`src/rtl/pipe_hazard_ctrl.sv`:
```
// Pipeline sequencing controller: load-use stalls, EX redirect flushes, and mul/div occupancy.
// Optional perf counters are built when HAZARD_PERF_EN is defined; otherwise stall_cnt/flush_cnt read 0.
module pipe_hazard_ctrl #(
    parameter int unsigned FLUSH_CYCLES  = 1,
    parameter int unsigned MC_MAX_CYCLES = 64,
    parameter logic [6:0]  LOAD_OP       = 7'b0000011
) (
    input  logic        clk,
    input  logic        rst_n,
    input  logic [4:0]  id_rs1,
    input  logic [4:0]  id_rs2,
    input  logic        id_use_rs1,
    input  logic        id_use_rs2,
    input  logic        id_mc,
    input  logic [6:0]  ex_op,
    input  logic [4:0]  ex_rd,
    input  logic        ex_wer,
    input  logic        ex_redirect,
    input  logic        mc_done,
    output logic        pc_en,
    output logic        pc_redirect,
    output logic        ifid_en,
    output logic        ifid_kill,
    output logic        idex_en,
    output logic        idex_kill,
    output logic        mc_start,
    output logic        mc_timeout,
    output logic [31:0] stall_cnt,
    output logic [31:0] flush_cnt
);

    typedef enum logic [1:0] {RUN, LU_STALL, MC_WAIT, FLUSH} state_t;

    localparam logic [2:0] FLUSH_LOAD = 3'(FLUSH_CYCLES);
    localparam logic [7:0] WD_LAST    = 8'(MC_MAX_CYCLES - 1);

    state_t     state_reg, state_next;
    logic [2:0] flush_left_reg, flush_left_next;
    logic [7:0] wd_reg, wd_next;
    logic       timeout_reg, timeout_next;
    logic       load_use;

    assign load_use = (ex_op == LOAD_OP) && ex_wer && (ex_rd != 5'd0) &&
                      ((id_use_rs1 && (id_rs1 == ex_rd)) ||
                       (id_use_rs2 && (id_rs2 == ex_rd)));

    always_ff @(posedge clk) begin
        if (!rst_n) begin
            state_reg      <= RUN;
            flush_left_reg <= 3'd0;
            wd_reg         <= 8'd0;
            timeout_reg    <= 1'b0;
        end else begin
            state_reg      <= state_next;
            flush_left_reg <= flush_left_next;
            wd_reg         <= wd_next;
            timeout_reg    <= timeout_next;
        end
    end

    always_comb begin
        state_next      = state_reg;
        flush_left_next = flush_left_reg;
        wd_next         = wd_reg;
        timeout_next    = timeout_reg;
        pc_en           = 1'b1;
        pc_redirect     = 1'b0;
        ifid_en         = 1'b1;
        ifid_kill       = 1'b0;
        idex_en         = 1'b1;
        idex_kill       = 1'b0;
        mc_start        = 1'b0;

        if (ex_redirect) begin
            // A redirect overrides every state and abandons any outstanding mc op.
            pc_redirect     = 1'b1;
            ifid_kill       = 1'b1;
            idex_kill       = 1'b1;
            state_next      = FLUSH;
            flush_left_next = FLUSH_LOAD;
            wd_next         = 8'd0;
        end else begin
            case (state_reg)
                RUN, LU_STALL: begin
                    state_next = RUN;
                    if ((state_reg == RUN) && load_use) begin
                        pc_en      = 1'b0;
                        ifid_en    = 1'b0;
                        idex_kill  = 1'b1;
                        state_next = LU_STALL;
                    end else if (id_mc) begin
                        mc_start   = 1'b1;
                        state_next = MC_WAIT;
                        wd_next    = 8'd0;
                    end
                end
                MC_WAIT: begin
                    pc_en   = 1'b0;
                    ifid_en = 1'b0;
                    if (mc_done) begin
                        // Result retires from ID/EX; refill it with a bubble.
                        idex_en    = 1'b1;
                        idex_kill  = 1'b1;
                        state_next = RUN;
                        wd_next    = 8'd0;
                    end else begin
                        idex_en = 1'b0;
                        if (wd_reg == WD_LAST) begin
                            timeout_next = 1'b1;
                            state_next   = RUN;
                            wd_next      = 8'd0;
                        end else begin
                            wd_next = wd_reg + 8'd1;
                        end
                    end
                end
                FLUSH: begin
                    ifid_kill = 1'b1;
                    idex_kill = 1'b1;
                    if (flush_left_reg <= 3'd1) begin
                        state_next = RUN;
                    end else begin
                        flush_left_next = flush_left_reg - 3'd1;
                    end
                end
                default: state_next = RUN;
            endcase
        end

        if (!rst_n) begin
            pc_en       = 1'b0;
            pc_redirect = 1'b0;
            ifid_en     = 1'b0;
            ifid_kill   = 1'b1;
            idex_en     = 1'b1;
            idex_kill   = 1'b1;
            mc_start    = 1'b0;
        end
    end

    assign mc_timeout = timeout_reg;

`ifdef HAZARD_PERF_EN
    logic [31:0] stall_cnt_reg;
    logic [31:0] flush_cnt_reg;

    always_ff @(posedge clk) begin
        if (!rst_n) begin
            stall_cnt_reg <= 32'd0;
            flush_cnt_reg <= 32'd0;
        end else begin
            if (!pc_en) begin
                stall_cnt_reg <= stall_cnt_reg + 32'd1;
            end
            if (ex_redirect) begin
                flush_cnt_reg <= flush_cnt_reg + 32'd1;
            end
        end
    end

    assign stall_cnt = stall_cnt_reg;
    assign flush_cnt = flush_cnt_reg;
`else
    assign stall_cnt = 32'd0;
    assign flush_cnt = 32'd0;
`endif

endmodule

```
`config.mk`:
```
export PLATFORM = ihp-sg13g2
export DESIGN_NAME = pipe_hazard_ctrl
export DESIGN_NICKNAME = d
export VERILOG_FILES = /design/src/rtl/pipe_hazard_ctrl.sv
export SDC_FILE = /design/constraint.sdc
export NUM_CORES = 1
export LEC_CHECK = 0
export ABC_AREA = 0
export ABC_CLOCK_PERIOD_IN_PS = 1850
export BUFFER_PORTS_ARGS = -buffer_cell sg13g2_buf_2
export CAP_MARGIN = 15
export CORE_ASPECT_RATIO = 1.2
export CORE_MARGIN = 20
export CORE_UTILIZATION = 40
export DETAILED_ROUTE_END_ITERATION = 8
export MAX_ROUTING_LAYER = Metal4
export PLACE_DENSITY = 0.81
export SYNTH_ARGS = -nofsm -noshare
export SYNTH_HDL_FRONTEND = slang
export SYNTH_SLANG_ARGS = --single-unit
```
`constraint.sdc`:
```
create_clock -name clk -period 1.85 [get_ports clk]
set_clock_uncertainty 0.05 [all_clocks]
set_input_delay 0 -clock clk [delete_from_list [all_inputs] [get_ports clk]]
set_output_delay 0 -clock clk [all_outputs]
set_load 0.02 [all_outputs]
```
`ihp-sg13g2_excerpts/config.mk`:
```
# Excerpt of ihp-sg13g2/config.mk
# The design's config.mk overrides what is set with ?=.
export DONT_USE_CELLS += \
sg13g2_lgcp_1 \
sg13g2_sighold \
sg13g2_slgcp_1 \
sg13g2_dfrbp_2
export CORE_MARGIN ?= 17.5
export PLACE_DENSITY ?= 0.65
export MIN_ROUTING_LAYER    ?= Metal2
export MAX_ROUTING_LAYER    ?= Metal5
```
`ihp-sg13g2_excerpts/tech.lef`:
```
# Excerpt of ihp-sg13g2/lef/sg13g2_tech.lef
LAYER Metal2
  TYPE ROUTING ;
  DIRECTION VERTICAL ;
  PITCH 0.48 ;
  WIDTH 0.20 ;
END Metal2
LAYER Metal3
  TYPE ROUTING ;
  DIRECTION HORIZONTAL ;
  PITCH 0.42 ;
  WIDTH 0.20 ;
END Metal3
LAYER Metal4
  TYPE ROUTING ;
  DIRECTION VERTICAL ;
  PITCH 0.48 ;
  WIDTH 0.20 ;
END Metal4
LAYER Metal5
  TYPE ROUTING ;
  DIRECTION HORIZONTAL ;
  PITCH 0.42 ;
  WIDTH 0.20 ;
END Metal5
# Excerpt of ihp-sg13g2/lef/sg13g2_stdcell.lef
SITE CoreSite
  CLASS CORE ;
  SIZE 0.48 BY 3.78 ;
END CoreSite
```
`ihp-sg13g2_excerpts/setRC.tcl`:
```
# Excerpt of ihp-sg13g2/setRC.tcl
# kohm/um and pF/um, for estimates until the routed wires are extracted.
set_layer_rc -layer Metal2 -resistance 2.53519E-03 -capacitance 1.69121E-04
set_layer_rc -layer Metal3 -resistance 1.54329E-03 -capacitance 1.82832E-04
set_layer_rc -layer Metal4 -resistance 6.31424E-04 -capacitance 1.66454E-04
set_layer_rc -layer Metal5 -resistance 6.84051E-04 -capacitance 8.57431E-05
set_wire_rc -signal -resistance 2.07259E-03 -capacitance 1.73072E-04
set_wire_rc -clock -resistance 2.48603E-03 -capacitance 1.44812E-04
```
`ihp-sg13g2_excerpts/cells.lib`:
```
/* Parts of the Liberty data used for synthesis and timing (excerpt, values as in the source). It
   holds, for a selection of cell families, the type with the most total area after synthesis of the
   first run. Some cells of the worst setup path after synthesis of the first run are included.
   Delay tables are given for some arcs of that path. Further tables are examples, with their first
   few index points only. Other cells, attributes and tables are omitted. */
/* ihp-sg13g2/lib/sg13g2_stdcell_typ_1p20V_25C.lib */
library (sg13g2_stdcell_typ_1p20V_25C) {
  delay_model : table_lookup;
  capacitive_load_unit (1,pf);
  leakage_power_unit : "1pW";
  time_unit : "1ns";
  voltage_unit : "1V";
  input_threshold_pct_fall : 50;
  input_threshold_pct_rise : 50;
  nom_temperature : 25;
  nom_voltage : 1.2;
  output_threshold_pct_fall : 50;
  output_threshold_pct_rise : 50;
  slew_lower_threshold_pct_fall : 20;
  slew_lower_threshold_pct_rise : 20;
  slew_upper_threshold_pct_fall : 80;
  slew_upper_threshold_pct_rise : 80;
  operating_conditions (sg13g2_stdcell_typ_1p20V_25C) {
    process : 1;
    temperature : 25;
    voltage : 1.2;
  }
  power_lut_template (POWER_7x7ds1) {
    variable_1 : input_transition_time;
    variable_2 : total_output_net_capacitance;
  }
  lu_table_template (TIMING_DELAY_7x7ds1) {
    variable_1 : input_net_transition;
    variable_2 : total_output_net_capacitance;
  }
  power_lut_template (passive_POWER_7x1ds1) {
    variable_1 : input_transition_time;
  }
  cell (sg13g2_buf_1) {
    area : 7.2576;
    cell_leakage_power : 110.317;
    pin (X) {
      direction : "output";
      function : "A";
      internal_power () {
        related_pin : "A";
        rise_power (POWER_7x7ds1) {
          index_1 ("0.0186, 0.0966");
          index_2 ("0.001, 0.0234");
          values ( \
            "0.00571442, 0.00612442", \
            "0.00544305, 0.00577911" \
          );
        }
      }
    }
    pin (A) {
      direction : "input";
      capacitance : 0.00226339;
      rise_capacitance : 0.00229273;
      fall_capacitance : 0.00223405;
    }
  }
  cell (sg13g2_dfrbpq_1) {
    area : 48.9888;
    cell_leakage_power : 510.516;
    pin (Q) {
      direction : "output";
      function : "IQ";
      timing () {
        related_pin : "CLK";
        timing_sense : non_unate;
        timing_type : rising_edge;
        cell_rise (TIMING_DELAY_7x7ds1) {
          index_1 ("0.0186, 0.0966, 0.174, 0.3294, 0.6408, 1.263, 2.5074");
          index_2 ("0.001, 0.0234, 0.039, 0.0648, 0.108, 0.18, 0.3");
          values ( \
            "0.156312, 0.221556, 0.264872, 0.336742, 0.456284, 0.655461, 0.98727", \
            "0.193883, 0.259702, 0.303134, 0.374646, 0.494267, 0.693571, 1.02603", \
            "0.219552, 0.28525, 0.328671, 0.400172, 0.519756, 0.718981, 1.05283", \
            "0.258003, 0.323679, 0.367198, 0.438686, 0.558207, 0.75734, 1.0894", \
            "0.313349, 0.378983, 0.422406, 0.494019, 0.613563, 0.812697, 1.14462", \
            "0.389671, 0.455303, 0.498808, 0.570266, 0.689911, 0.889149, 1.22102", \
            "0.492522, 0.55849, 0.601935, 0.673454, 0.793027, 0.992345, 1.32417" \
          );
        }
      }
    }
    pin (CLK) {
      direction : "input";
      capacitance : 0.00276968;
      rise_capacitance : 0.00296935;
      fall_capacitance : 0.00253673;
      internal_power () {
        rise_power (passive_POWER_7x1ds1) {
          index_1 ("0.0186, 0.0966");
          values ( \
            "0.0110468, 0.0106605" \
          );
        }
      }
    }
    pin (D) {
      direction : "input";
      capacitance : 0.00141962;
      rise_capacitance : 0.00140953;
      fall_capacitance : 0.00142972;
    }
    pin (RESET_B) {
      direction : "input";
      capacitance : 0.00508666;
      rise_capacitance : 0.00509659;
      fall_capacitance : 0.00507838;
    }
    ff (IQ,IQN) {
      clear : "RESET_B'";
      clocked_on : "CLK";
      next_state : "D";
    }
  }
  cell (sg13g2_nand2b_1) {
    area : 9.072;
    pin (Y) {
      direction : "output";
      function : "!(!A_N*B)";
      timing () {
        related_pin : "A_N";
        timing_sense : positive_unate;
        timing_type : combinational;
        cell_rise (TIMING_DELAY_7x7ds1) {
          index_1 ("0.0186, 0.0966, 0.174, 0.3294, 0.6408, 1.263, 2.5074");
          index_2 ("0.001, 0.0234, 0.039, 0.0648, 0.108, 0.18, 0.3");
          values ( \
            "0.0520899, 0.117563, 0.161084, 0.23316, 0.35317, 0.5536, 0.887144", \
            "0.0854411, 0.151485, 0.195193, 0.267197, 0.387421, 0.587662, 0.921631", \
            "0.106475, 0.173123, 0.216762, 0.288729, 0.409, 0.609352, 0.943071", \
            "0.136113, 0.205001, 0.248552, 0.320037, 0.440378, 0.640785, 0.97438", \
            "0.176159, 0.251246, 0.294552, 0.365985, 0.48575, 0.68581, 1.01954", \
            "0.230913, 0.318409, 0.361631, 0.432675, 0.552261, 0.75204, 1.08467", \
            "0.301708, 0.409804, 0.456663, 0.529058, 0.649462, 0.848381, 1.18183" \
          );
        }
      }
    }
    pin (A_N) {
      direction : "input";
      capacitance : 0.00224218;
      rise_capacitance : 0.0022721;
      fall_capacitance : 0.00221226;
    }
    pin (B) {
      direction : "input";
      capacitance : 0.00302537;
      rise_capacitance : 0.00314371;
      fall_capacitance : 0.00290704;
    }
  }
  cell (sg13g2_nor2_1) {
    area : 7.2576;
    cell_leakage_power : 82.9235;
    pin (Y) {
      direction : "output";
      function : "!(A+B)";
    }
    pin (A) {
      direction : "input";
      capacitance : 0.00304068;
      rise_capacitance : 0.00301218;
      fall_capacitance : 0.00306918;
    }
    pin (B) {
      direction : "input";
      capacitance : 0.00291906;
      rise_capacitance : 0.00299277;
      fall_capacitance : 0.00284534;
    }
  }
  cell (sg13g2_nor4_2) {
    area : 21.7728;
    pin (Y) {
      direction : "output";
      function : "!(A+B+C+D)";
      timing () {
        related_pin : "C";
        timing_sense : negative_unate;
        timing_type : combinational;
        cell_rise (TIMING_DELAY_7x7ds1) {
          index_1 ("0.0186, 0.0966, 0.174, 0.3294, 0.6408, 1.263, 2.5074");
          index_2 ("0.001, 0.0468, 0.078, 0.1296, 0.216, 0.36, 0.6");
          values ( \
            "0.0914896, 0.366506, 0.550948, 0.855455, 1.36546, 2.2153, 3.6316", \
            "0.115165, 0.392629, 0.577629, 0.883228, 1.39341, 2.24354, 3.6603", \
            "0.13108, 0.416917, 0.602156, 0.908036, 1.41844, 2.26848, 3.6865", \
            "0.153907, 0.466131, 0.653109, 0.959166, 1.47017, 2.32141, 3.73868", \
            "0.184139, 0.555214, 0.753106, 1.06475, 1.57717, 2.42881, 3.84633", \
            "0.230443, 0.693614, 0.92144, 1.25852, 1.78741, 2.64101, 4.05772", \
            "0.308915, 0.898428, 1.17894, 1.57503, 2.16212, 3.05847, 4.48963" \
          );
        }
      }
    }
    pin (A) {
      direction : "input";
      capacitance : 0.00575888;
      rise_capacitance : 0.00569235;
      fall_capacitance : 0.0058254;
    }
    pin (B) {
      direction : "input";
      capacitance : 0.00571716;
      rise_capacitance : 0.00569981;
      fall_capacitance : 0.0057345;
    }
    pin (C) {
      direction : "input";
      capacitance : 0.00567206;
      rise_capacitance : 0.00570015;
      fall_capacitance : 0.00564397;
    }
    pin (D) {
      direction : "input";
      capacitance : 0.00553397;
      rise_capacitance : 0.00571868;
      fall_capacitance : 0.00534926;
    }
  }
}
```
Yosys cells after proc, flatten, opt, wreduce, memory -nomap -nowiden
Index checks and enable logic that the tools add are counted.
Widths: inputs -> output; s select.
{ "word_totals": {"reg_bits": 14, "out_inout_bits": 72} }
{ "classes": {"n_bitwise": 4, "addsub": 2, "magnitude_cmp": 1, "n_eq_ne": 12, "muxes": 37, "reduce_logical": 18} }
{ "op_table": {"columns": ["op", "n"], "rows": [
  ["$mux 8", 4],
  ["$mux 1", 23],
  ["$pmux 8 s2", 1],
  ["$mux 2", 6],
  ["$eq 5x5->1", 2],
  ["$add 8x1->8 const B", 1],
  ["$eq 8x6->1 const B", 1],
  ["$eq 7x2->1 const B", 1],
  ["$logic_and 1x1->1", 6],
  ["$ne 2x2->1 const B", 3],
  ["$pmux 2 s3", 1],
  ["$reduce_and 2->1", 3],
  ["$reduce_bool 5->1", 1],
  ["$eq 2x2->1 const B", 2],
  ["$ne 4x4->1 const B", 1],
  ["$not 1->1", 4],
  ["$reduce_and 4->1", 1],
  ["$reduce_bool 2->1", 2],
  ["$reduce_or 2->1", 2],
  ["$le 3x1->1 const B", 1],
  ["$ne 3x3->1 const B", 1],
  ["$pmux 1 s3", 1],
  ["$reduce_and 3->1", 1],
  ["$sub 3x1->3 const B", 1],
  ["other kinds (4)", 4]
]} }

Logic depth before layout (Yosys ltp)
Gate-level depths: netlist of the first run.
{ "logic_depth": {"word_depth": 9, "ltp_mapped": 7, "ltp_nobuf": 5} }

Least setup slack after synthesis of the first run
No wires, ideal clock.
{ "synth_timing": {"path_type": "flip-flop to flip-flop", "start": "register wd_reg[2]", "end": "register wd_reg[6]", "path_buffers": 0, "stages_incl_launch_ff": 6, "arrival_ns": 0.912, "path_slack_ns": 0.770, "path_cell_list": "dfrbpq_1 > nand4_1 > nor4_2 > a21oi_1 > nor4_2 > nand2b_1"} }
{ "synth_via": {"elab_chain_cells": 4} }
{ "synth_lines": {"columns": ["item", "line", "source"], "rows": [
  ["start, declared", "39", "logic [7:0] wd_reg, wd_next;"],
  ["start signal, assigned", "56", "wd_reg <= wd_next;"],
  ["$add 8x1->8 or $eq 8x6->1 (tied branches)", "113, 108", null],
  ["$mux 8 *", "108", "if (wd_reg == WD_LAST) begin"],
  ["$mux 8 *", "100", "if (mc_done) begin"],
  ["$pmux 8 s2 *", "83", "case (state_reg)"]
]} }
Every way passes the cells marked *; elsewhere a longest branch is shown, timed or not.
A chain may end at the register's enable or synchronous reset.

Worst setup path in the final report of the first run
{ "layout_timing": {"start": "register state_reg[1]", "end": "output port mc_start"} }
{ "layout_via": {"elab_chain_cells": 6} }
{ "layout_lines": {"columns": ["item", "line", "source"], "rows": [
  ["start, declared", "37", "state_t state_reg, state_next;"],
  ["start signal, assigned", "54", "state_reg <= state_next;"],
  ["$logic_not 2->1", "83, 86", null],
  ["$logic_and 1x1->1", "86", "if ((state_reg == RUN) && load_use) begin"],
  ["$mux 1", "86", null],
  ["$mux 1 *", "83", null],
  ["$mux 1 *", "74", "if (ex_redirect) begin"],
  ["$mux 1 *", "130", "if (!rst_n) begin"],
  ["end, declared", "26", "output logic mc_start,"]
]} }
Marks and branches as above.

Cells and area after synthesis of the first run, for the excerpt's cell types
{ "synth_cell_usage": {"columns": ["cell", "n", "area_um2"], "rows": [
  ["dfrbpq_1", 14, 685.8],
  ["buf_1", 66, 479.0],
  ["nor2_1", 18, 130.6],
  ["nand2b_1", 6, 54.4],
  ["nor4_2", 2, 43.5],
  ["other types (22)", 107, 1023.2],
  ["total", 213, 2416.7]
]} }

Slew, load and delay along the worst setup path after synthesis of the first run
No wires, ideal clock.
{ "synth_path_start": {"path_type": "flip-flop to flip-flop", "launch_clock_arrival_ns": 0.0000} }
{ "synth_arcs": {"columns": ["cell", "pins", "edge_in_out", "in_slew_ns", "fanout", "load_pF", "cell_delay_ns"], "rows": [
  ["dfrbpq_1", "CLK to Q", "rise to rise", 0.0000, 5, 0.0147, 0.1873],
  ["nand4_1", "C to Y", "rise to fall", 0.0699, 6, 0.0200, 0.2497],
  ["nor4_2", "C to Y", "fall to rise", 0.2503, 3, 0.0092, 0.1956],
  ["a21oi_1", "A2 to Y", "rise to fall", 0.1616, 1, 0.0054, 0.1106],
  ["nor4_2", "D to Y", "fall to rise", 0.0672, 1, 0.0023, 0.0851],
  ["nand2b_1", "A_N to Y", "rise to rise", 0.0896, 1, 0.0014, 0.0837]
]} }
{ "synth_path_end": {"arrival_ns": 0.9120, "required_ns": 1.6820, "path_slack_ns": 0.7700} }

==> summary.md, run 1 <==
| Metric | Value |
|---|---|
| Status | finished, final reports clean |
| Max-slew headroom | 87.70% |
| Pins over their fanout limit | 0 |
| Worst Hold Margin | ~0.019 ns |
| H-tree Lvls | 1 |
| Pre-Repair DR Iteration Count | 4 |
| Max-cap violations | 0 |
| Switch Pwr | around 170 uW |
| Final setup TNS | 0 ns |
| Combinational cell fraction of total power | a little over a fifth |
| CTS tree | done |
| Pwr Density | 235.3 mW/mm^2 |
| Flop pwr share | roughly 61% |
| Worst-margin pin slew | approximately 0.3 ns |
| Number of global-route vias before repair | ~1300 |
| Clk pwr share | between 15 and 20% |
| Detail Route Antenna Nets | 0 |
| Setup crit start kind | flip-flop |
| Final Hold Viols | 0 |
| Initial cell density of the core | 43.15% |
| CTS sink count | 14 |
| Root Buffer | buf_4 |
| Syn Std Cell Area | about 0.0024 sq mm |
| Number of port buffers | 37 |
| RSZ-0062 raised after global routing | false |
| GP Congestion | 0.8015 |
| Drt drc | 0 |
| IO Pins | approximately 100 |
| Min-delay src | ex_redirect |
| Worst path required time | 1.80 ns |
| Die ar. | roughly 0.014 sq mm |
| Final Setup Violations | 0 |
| Max FO, Critical Path | 6 |
| Total power | around 700 uW |
| WL/cell | ~21 um |
| CP arrival | ~1.4 ns |
| P&R area growth vs syn | 19.82% |
| Total Wirelength | around 5600 um |
| Antenna violations before repair | 0 |
| Setup crit start | state_reg[1]$_SDFFE_PN0P_ |
| Diodes inserted | 0 |
| Largest net degree at the start of global routing | 9 |
| Max VDD drop | 2.297 mV |
| Vias | ~1200 |
| Worst min path class | input pin to flip-flop |
| Iteration-0 DRC Markers | between 100 and 150 |
| Layout cell share with drive strength beyond 1 | 16.54% |
| Biggest area consumer among synthesized cells | dfrbpq_1 |
| DR WL Metal4 | between 70 and 80 um |
| Tmin final | about 1.5 ns |
| R2R cell count | 5 |
| Cell Rows | 21 |
| Global route overflow | 0 |
| Post-Syn Area per Cell | ~11 sq um |
| TAP cells | 0 |
| Fmax | between 600 and 700 MHz |
| Clock transition at the registers of the reported paths | 0.05 ns |
| Sw frac | about a quarter |
| Post-Layout Cell Count | around 270 |
| Max reg flops | 8 |
| Die W | ~110 um |
| Core ar. | 0.005601 sq mm |
| Num CTS Buffers | 3 |
| CP endpoint | mc_start |
| Post-synthesis sequential area ratio | between 20 and 30% |
| FF-to-FF Start | state_reg[1]$_SDFFE_PN0P_ |
| Area contributors post-synth | dfrbpq_1 28%, buf_1 20%, nor2_1 5.4% |
| Cells after DPL | between 200 and 300 |
| R2r setup slk | 0.55 ns |
| Routed Metal3 length | 2775 um |
| First-pass GRT wire length | roughly 8500 um |
| Number of distinct library cells after synthesis | 27 |
| Vias per cell | around 4.5 |
| Worst setup EP type | output pin |
| Seq cells post-synth | 14 |
| Final worst path period share | ~79% |
| Nets | 298 |
| Slew Viols, Final | 0 |
| CP Class | flip-flop to output pin |
| Leak | 0.1783 uW |
| Filler cell count in the final layout | roughly 340 |
| Metal2 Wirelength | approximately 2800 um |
| Int Pwr | 512.4 uW |
| Reg-to-Reg End | wd_reg[1]$_SDFFE_PP0P_ |
| Synth Instances | 213 |
| CTS Buffer Depth | 2 |
| Die height | between 100 and 150 um |
| # resized after CTS | 0 |
| Yosys warning total | 1 |
| Clock Latency Late Sink | between 0.15 and 0.2 ns |
| Top-area cell type share of the netlist area | 28.38% |
| All-Layer GR Usage | between 8 and 9% |
| Final HPWL DP | around 5000 um |
[cells in the final DEF (no fill, tap or decap), types with 5 or more instances in the layout]
cell,Yosys,routed
dfrbpq_1,14,14
tiehi,1,14
buf_2,2,37
inv_1,13,13
nor3_1,7,7
nand2_1,9,9
tielo,1,64
o21ai_1,14,14
and2_1,5,5
a21oi_1,13,13
nor4_1,7,7
nor2_1,18,18
nand2b_1,6,6
xor2_1,9,9
[synth_stat cells, drive strengths merged]
| cell | n |
|---|---|
| or2 | 3 |
| nor2 | 18 |
| dfrbpq | 14 |
| and3 | 2 |
| nor4 | 9 |
| xor2 | 9 |
| buf | 68 |
| a21oi | 13 |
| tielo | 1 |
| a22oi | 3 |
| tiehi | 1 |
| o21ai | 14 |
| nor2b | 4 |
| nand2 | 10 |
| nand3 | 2 |
| inv | 13 |
| and2 | 5 |
| nand4 | 3 |
| xnor2 | 4 |
| a21o | 3 |
| or3 | 1 |
| nor3 | 7 |
| nand2b | 6 |
[kinds of logic (layout without fill, tap and decap cells)]
family / count (synthesis) / after routing / synth area share (%)
buf+inv: 81 / 58 / 23.50
flops: 14 / 14 / 28.38
simple gates: 70 / 70 / 26.65
xor+xnor: 13 / 13 / 7.808
other cells: 2 / 78 / 0.6006
compound gates: 33 / 33 / 13.06
[timing repair]
item,in CTS,in global routing
hold buffers,1,0
endpoints found under the hold margin,3,0
setup buffers,0,0
[worst min-delay path by stage]
stage / cells past startpoint / to
2_1_floorplan: 2 / flush_left_reg[0]$_SDFFE_PN0P_
3_3_place_gp: 3 / flush_left_reg[0]$_SDFFE_PN0P_
3_5_place_dp: 3 / flush_left_reg[0]$_SDFFE_PN0P_
4_1_cts: 3 / flush_left_reg[0]$_SDFFE_PN0P_
5_1_grt: 3 / flush_left_reg[0]$_SDFFE_PN0P_
6_report: 3 / flush_left_reg[0]$_SDFFE_PN0P_
[metal layers]
layer	part of all wire, %	track usage [%]	vias up
Metal3	49	10.10	16
Metal4	1.4	0	0
Metal5	0	-	-
Metal1	-	-	672
Metal2	49	13.38	499
[power groups by stage]
| stage | Combinational, uW | Clock [uW] | Sequential, uW |
|---|---|---|---|
| 2_1_floorplan | 123 | 0 | 421 |
| 3_3_place_gp | 135 | 0 | 421 |
| 3_5_place_dp | 135 | 0 | 421 |
| 4_1_cts | 137 | 126 | 415 |
| 5_1_grt | 161 | 138 | 416 |
| 6_report | 145 | 120 | 416 |
[final cells by class]
type                    instances  area [sq um]  area share, %
clock buffers                   3         43.55          1.504
inverters                      13         70.76          2.444
repair buffers                 42         381.0          13.16
flip-flops and latches         14         685.8          23.68
multi-input cells             116          1149          39.66
tie cells                      78         566.1          19.55
[critical path: stages, from the launching register on]
cell      delay, ns
dfrbpq_1       0.22
nor4_1         0.17
nand4_1        0.30
buf_1          0.20
or2_1          0.17
and3_1         0.10
buf_2          0.10
[metrics by stage]
step                utilization, %  worst slack, ns  instance area [sq um]
finish                       51.70           0.3818                   2896
global route                 51.70           0.2706                   2896
floorplan                        -           0.7700                   2968
detailed placement           50.63           0.5616                   2836
CTS                          51.70           0.3827                   2896
global placement             50.63           0.5840                   2836
Power figures use the tool's default switching activity.
==> run 2, diff against run 1 <==
ABC_CLOCK_PERIOD_IN_PS = 1270   (was 1850)
PLACE_DENSITY = 0.84   (was 0.81)
clock period = 1.27 ns   (was 1.85 ns; I/O delays follow)
==> summary.md, run 2 (synthesis gave the netlist of run 1 again) <==
| Metric | Value |
|---|---|
| Pwr Density | 333.1 mW/mm^2 (+42%) |
| Drt drc | 0 (unchanged) |
| Final Hold Viols | 0 (unchanged) |
| Worst Hold Margin | 0.06587 ns (+0.04731 ns) |
| Root Buffer | buf_4 |
| Worst-margin pin slew | 0.2237 ns (-0.08480 ns) |
| Max-cap violations | 0 (unchanged) |
| Vias | 1337 (+13%) |
| Routed Metal3 length | 2817 um (+1.5%) |
| Initial cell density of the core | 43.15% (unchanged) |
| Final Setup Violations | 0 (unchanged) |
| IO Pins | 102 (unchanged) |
| Die W | 111.0 um (unchanged) |
| Layout cell share with drive strength beyond 1 | 18.15% (+1.6 points) |
| Core ar. | 0.005601 sq mm (unchanged) |
| Most frequent cells in the layout | 64 x tielo, 40 x buf_2, 18 x nor2_1 |
| Setup crit start kind | flip-flop |
| WL/cell | 23.27 um (+9.8%) |
| Max stage delay on crit path | 0.21 ns (-0.09 ns) |
| Global route overflow | 0 (unchanged) |
| FF-to-FF Start | state_reg[1]$_SDFFE_PN0P_ |
| CTS tree | done |
| Die ar. | 0.01389 sq mm (unchanged) |
| GP Congestion | 0.7840 (-2.2%) |
| Final HPWL DP | 5469 um (+9.4%) |
| Metal2 Wirelength | 3516 um (+26%) |
| Cell Rows | 21 (unchanged) |
| DR WL Metal4 | 205 um (+160%) |
| Crit-path cells | nor4_2, nand4_1, buf_2, or2_1, and3_1, buf_2 |
| CTS sink count | 14 (unchanged) |
| Antenna violations before repair | 0 (unchanged) |
| Setup crit start | state_reg[1]$_SDFFE_PN0P_ |
| Max reg flops | 8 (unchanged) |
| Clock Latency Late Sink | 0.18 ns (about the same) |
| Worst setup EP type | output pin |
| Diodes inserted | 0 (unchanged) |
| Worst min path class | input pin to flip-flop |
| CTS Buffer Depth | 2 (unchanged) |
| Fmax | 833.8 MHz |
| P&R area growth vs syn | 25.90% |
| Max-slew headroom | 91.08% (+3.4 points) |
| Total Wirelength | 6539 um (+16%) |
| Max VDD drop | 3.543 mV (+54%) |
| Pre-Repair DR Iteration Count | 4 (unchanged) |
| Final worst path period share | 94.43% |
| Vias per cell | 4.758 (+6.6%) |
| Iteration-0 DRC Markers | 81 (-24%) |
| Leak | 0.1697 uW (-4.8%) |
| Critical Path Slowest Stage Cell | dfrbpq_2 |
| Tmin final | approximately 1.2 ns |
| Min-delay src | id_mc |
| Status | finished, final reports clean |
| Largest net degree at the start of global routing | 9 (unchanged) |
| All-Layer GR Usage | 8.824% (+0.77 points) |
| Num CTS Buffers | 3 (unchanged) |
| Layout Cell Area excl Fill | 0.003043 sq mm (+5.1%) |
| First-pass GRT wire length | 9345 um (+9.4%) |
| CP Class | flip-flop to output pin |
| Finished Core Util | 54.32% (+2.6 points) |
| Final setup TNS | 0 ns (unchanged) |
| Die height | 125.2 um (unchanged) |
| Slew Viols, Final | 0 (unchanged) |
| Detail Route Antenna Nets | 0 (unchanged) |
| Nets | 313 (+5.0%) |
| H-tree Lvls | 1 (unchanged) |
| CP arrival | 1.15 ns (-0.27 ns) |
| Most common cell after layout, fill and taps aside | tielo |
| Number of port buffers | 37 (unchanged) |
| Max FO, Critical Path | 5 (-1) |
| Clock transition at the registers of the reported paths | 0.05 ns (about the same) |
| CP most frequent cell | buf_2 |
| TAP cells | 0 (unchanged) |
| Post-DP Area | 0.002887 sq mm (+1.8%) |
| Number of global-route vias before repair | 1334 (+2.7%) |
| Filler cell count in the final layout | 331 (-2.4%) |
| RSZ-0062 raised after global routing | true |
| Worst path required time | 1.22 ns (-0.58 ns) |
| Pins over their fanout limit | 0 (unchanged) |
run 2: cell types whose count changed in the layout (fill, tap and decap cells not counted), sizes merged:
| cell | change |
|---|---|
| buf | +14 |
| dlygate4sd3 | +1 |
run 2: per-stage QoR:
| stage | std cells | total power (uW) | setup WS, ns |
|---|---|---|---|
| 2_1_floorplan | 289 | 792.2 | 0.1900 |
| 3_5_place_dp | 269 | 814.7 | 0.02865 |
| 6_report | 281 | 1014 | 0.07069 |
| 5_1_grt | 281 | 1060 | -0.01789 |
| 4_1_cts | 276 | 1001 | 0.02316 |
| 3_3_place_gp | 269 | 811.2 | 0.1231 |
run 2: path summary, 6_finish.rpt:
check	slack (ns)	to	cells past startpoint
setup / recovery	0.07	mc_start	6
hold reg to reg	0.23	flush_left_reg[2]$_SDFFE_PP0P_	2
hold / removal	0.07	state_reg[1]$_SDFFE_PN0P_	4
setup reg to reg	0.08	wd_reg[6]$_SDFFE_PP0P_	6
run 2: routing by layer:
metal	GRT usage (%)	part of all wire (%)
Metal4	0	3.1
Metal3	9.634	43
Metal5	-	0
Metal2	16.57	54
run 2: timing repair:
item / 4_1_cts / 5_1_grt
setup buffers: 2 / 5
hold buffers: 2 / 0
hold endpoints to repair: 5 / 0
gates resized for setup: 1 / 4
setup endpoints to repair: 2 / 11
pin swaps: 1 / 6
run 2: worst max-delay path: cells and delay by family, from the launching register on:
| family | cells | cell delay (ns) |
|---|---|---|
| buf+inv | 2 | 0.23 |
| simple gates | 4 | 0.55 |
| flops | 1 | 0.21 |
run 2: layout make-up:
cell class	instances	area, sq um	area share (%)
clock buffer	3	43.55	1.431
inverter	13	70.76	2.326
multi-input combinational	116	1163	38.22
sequential	14	687.7	22.60
tie	78	566.1	18.60
timing repair buffer	57	511.7	16.82
run 2: power breakdown:
| part | total, uW | switching, uW | internal, uW |
|---|---|---|---|
| combinational | 224 | 160 | 64.4 |
| sequential | 606 | 4.54 | 601 |
| clock | 184 | 96.4 | 87.4 |
| total | 1010 | 261 | 753 |
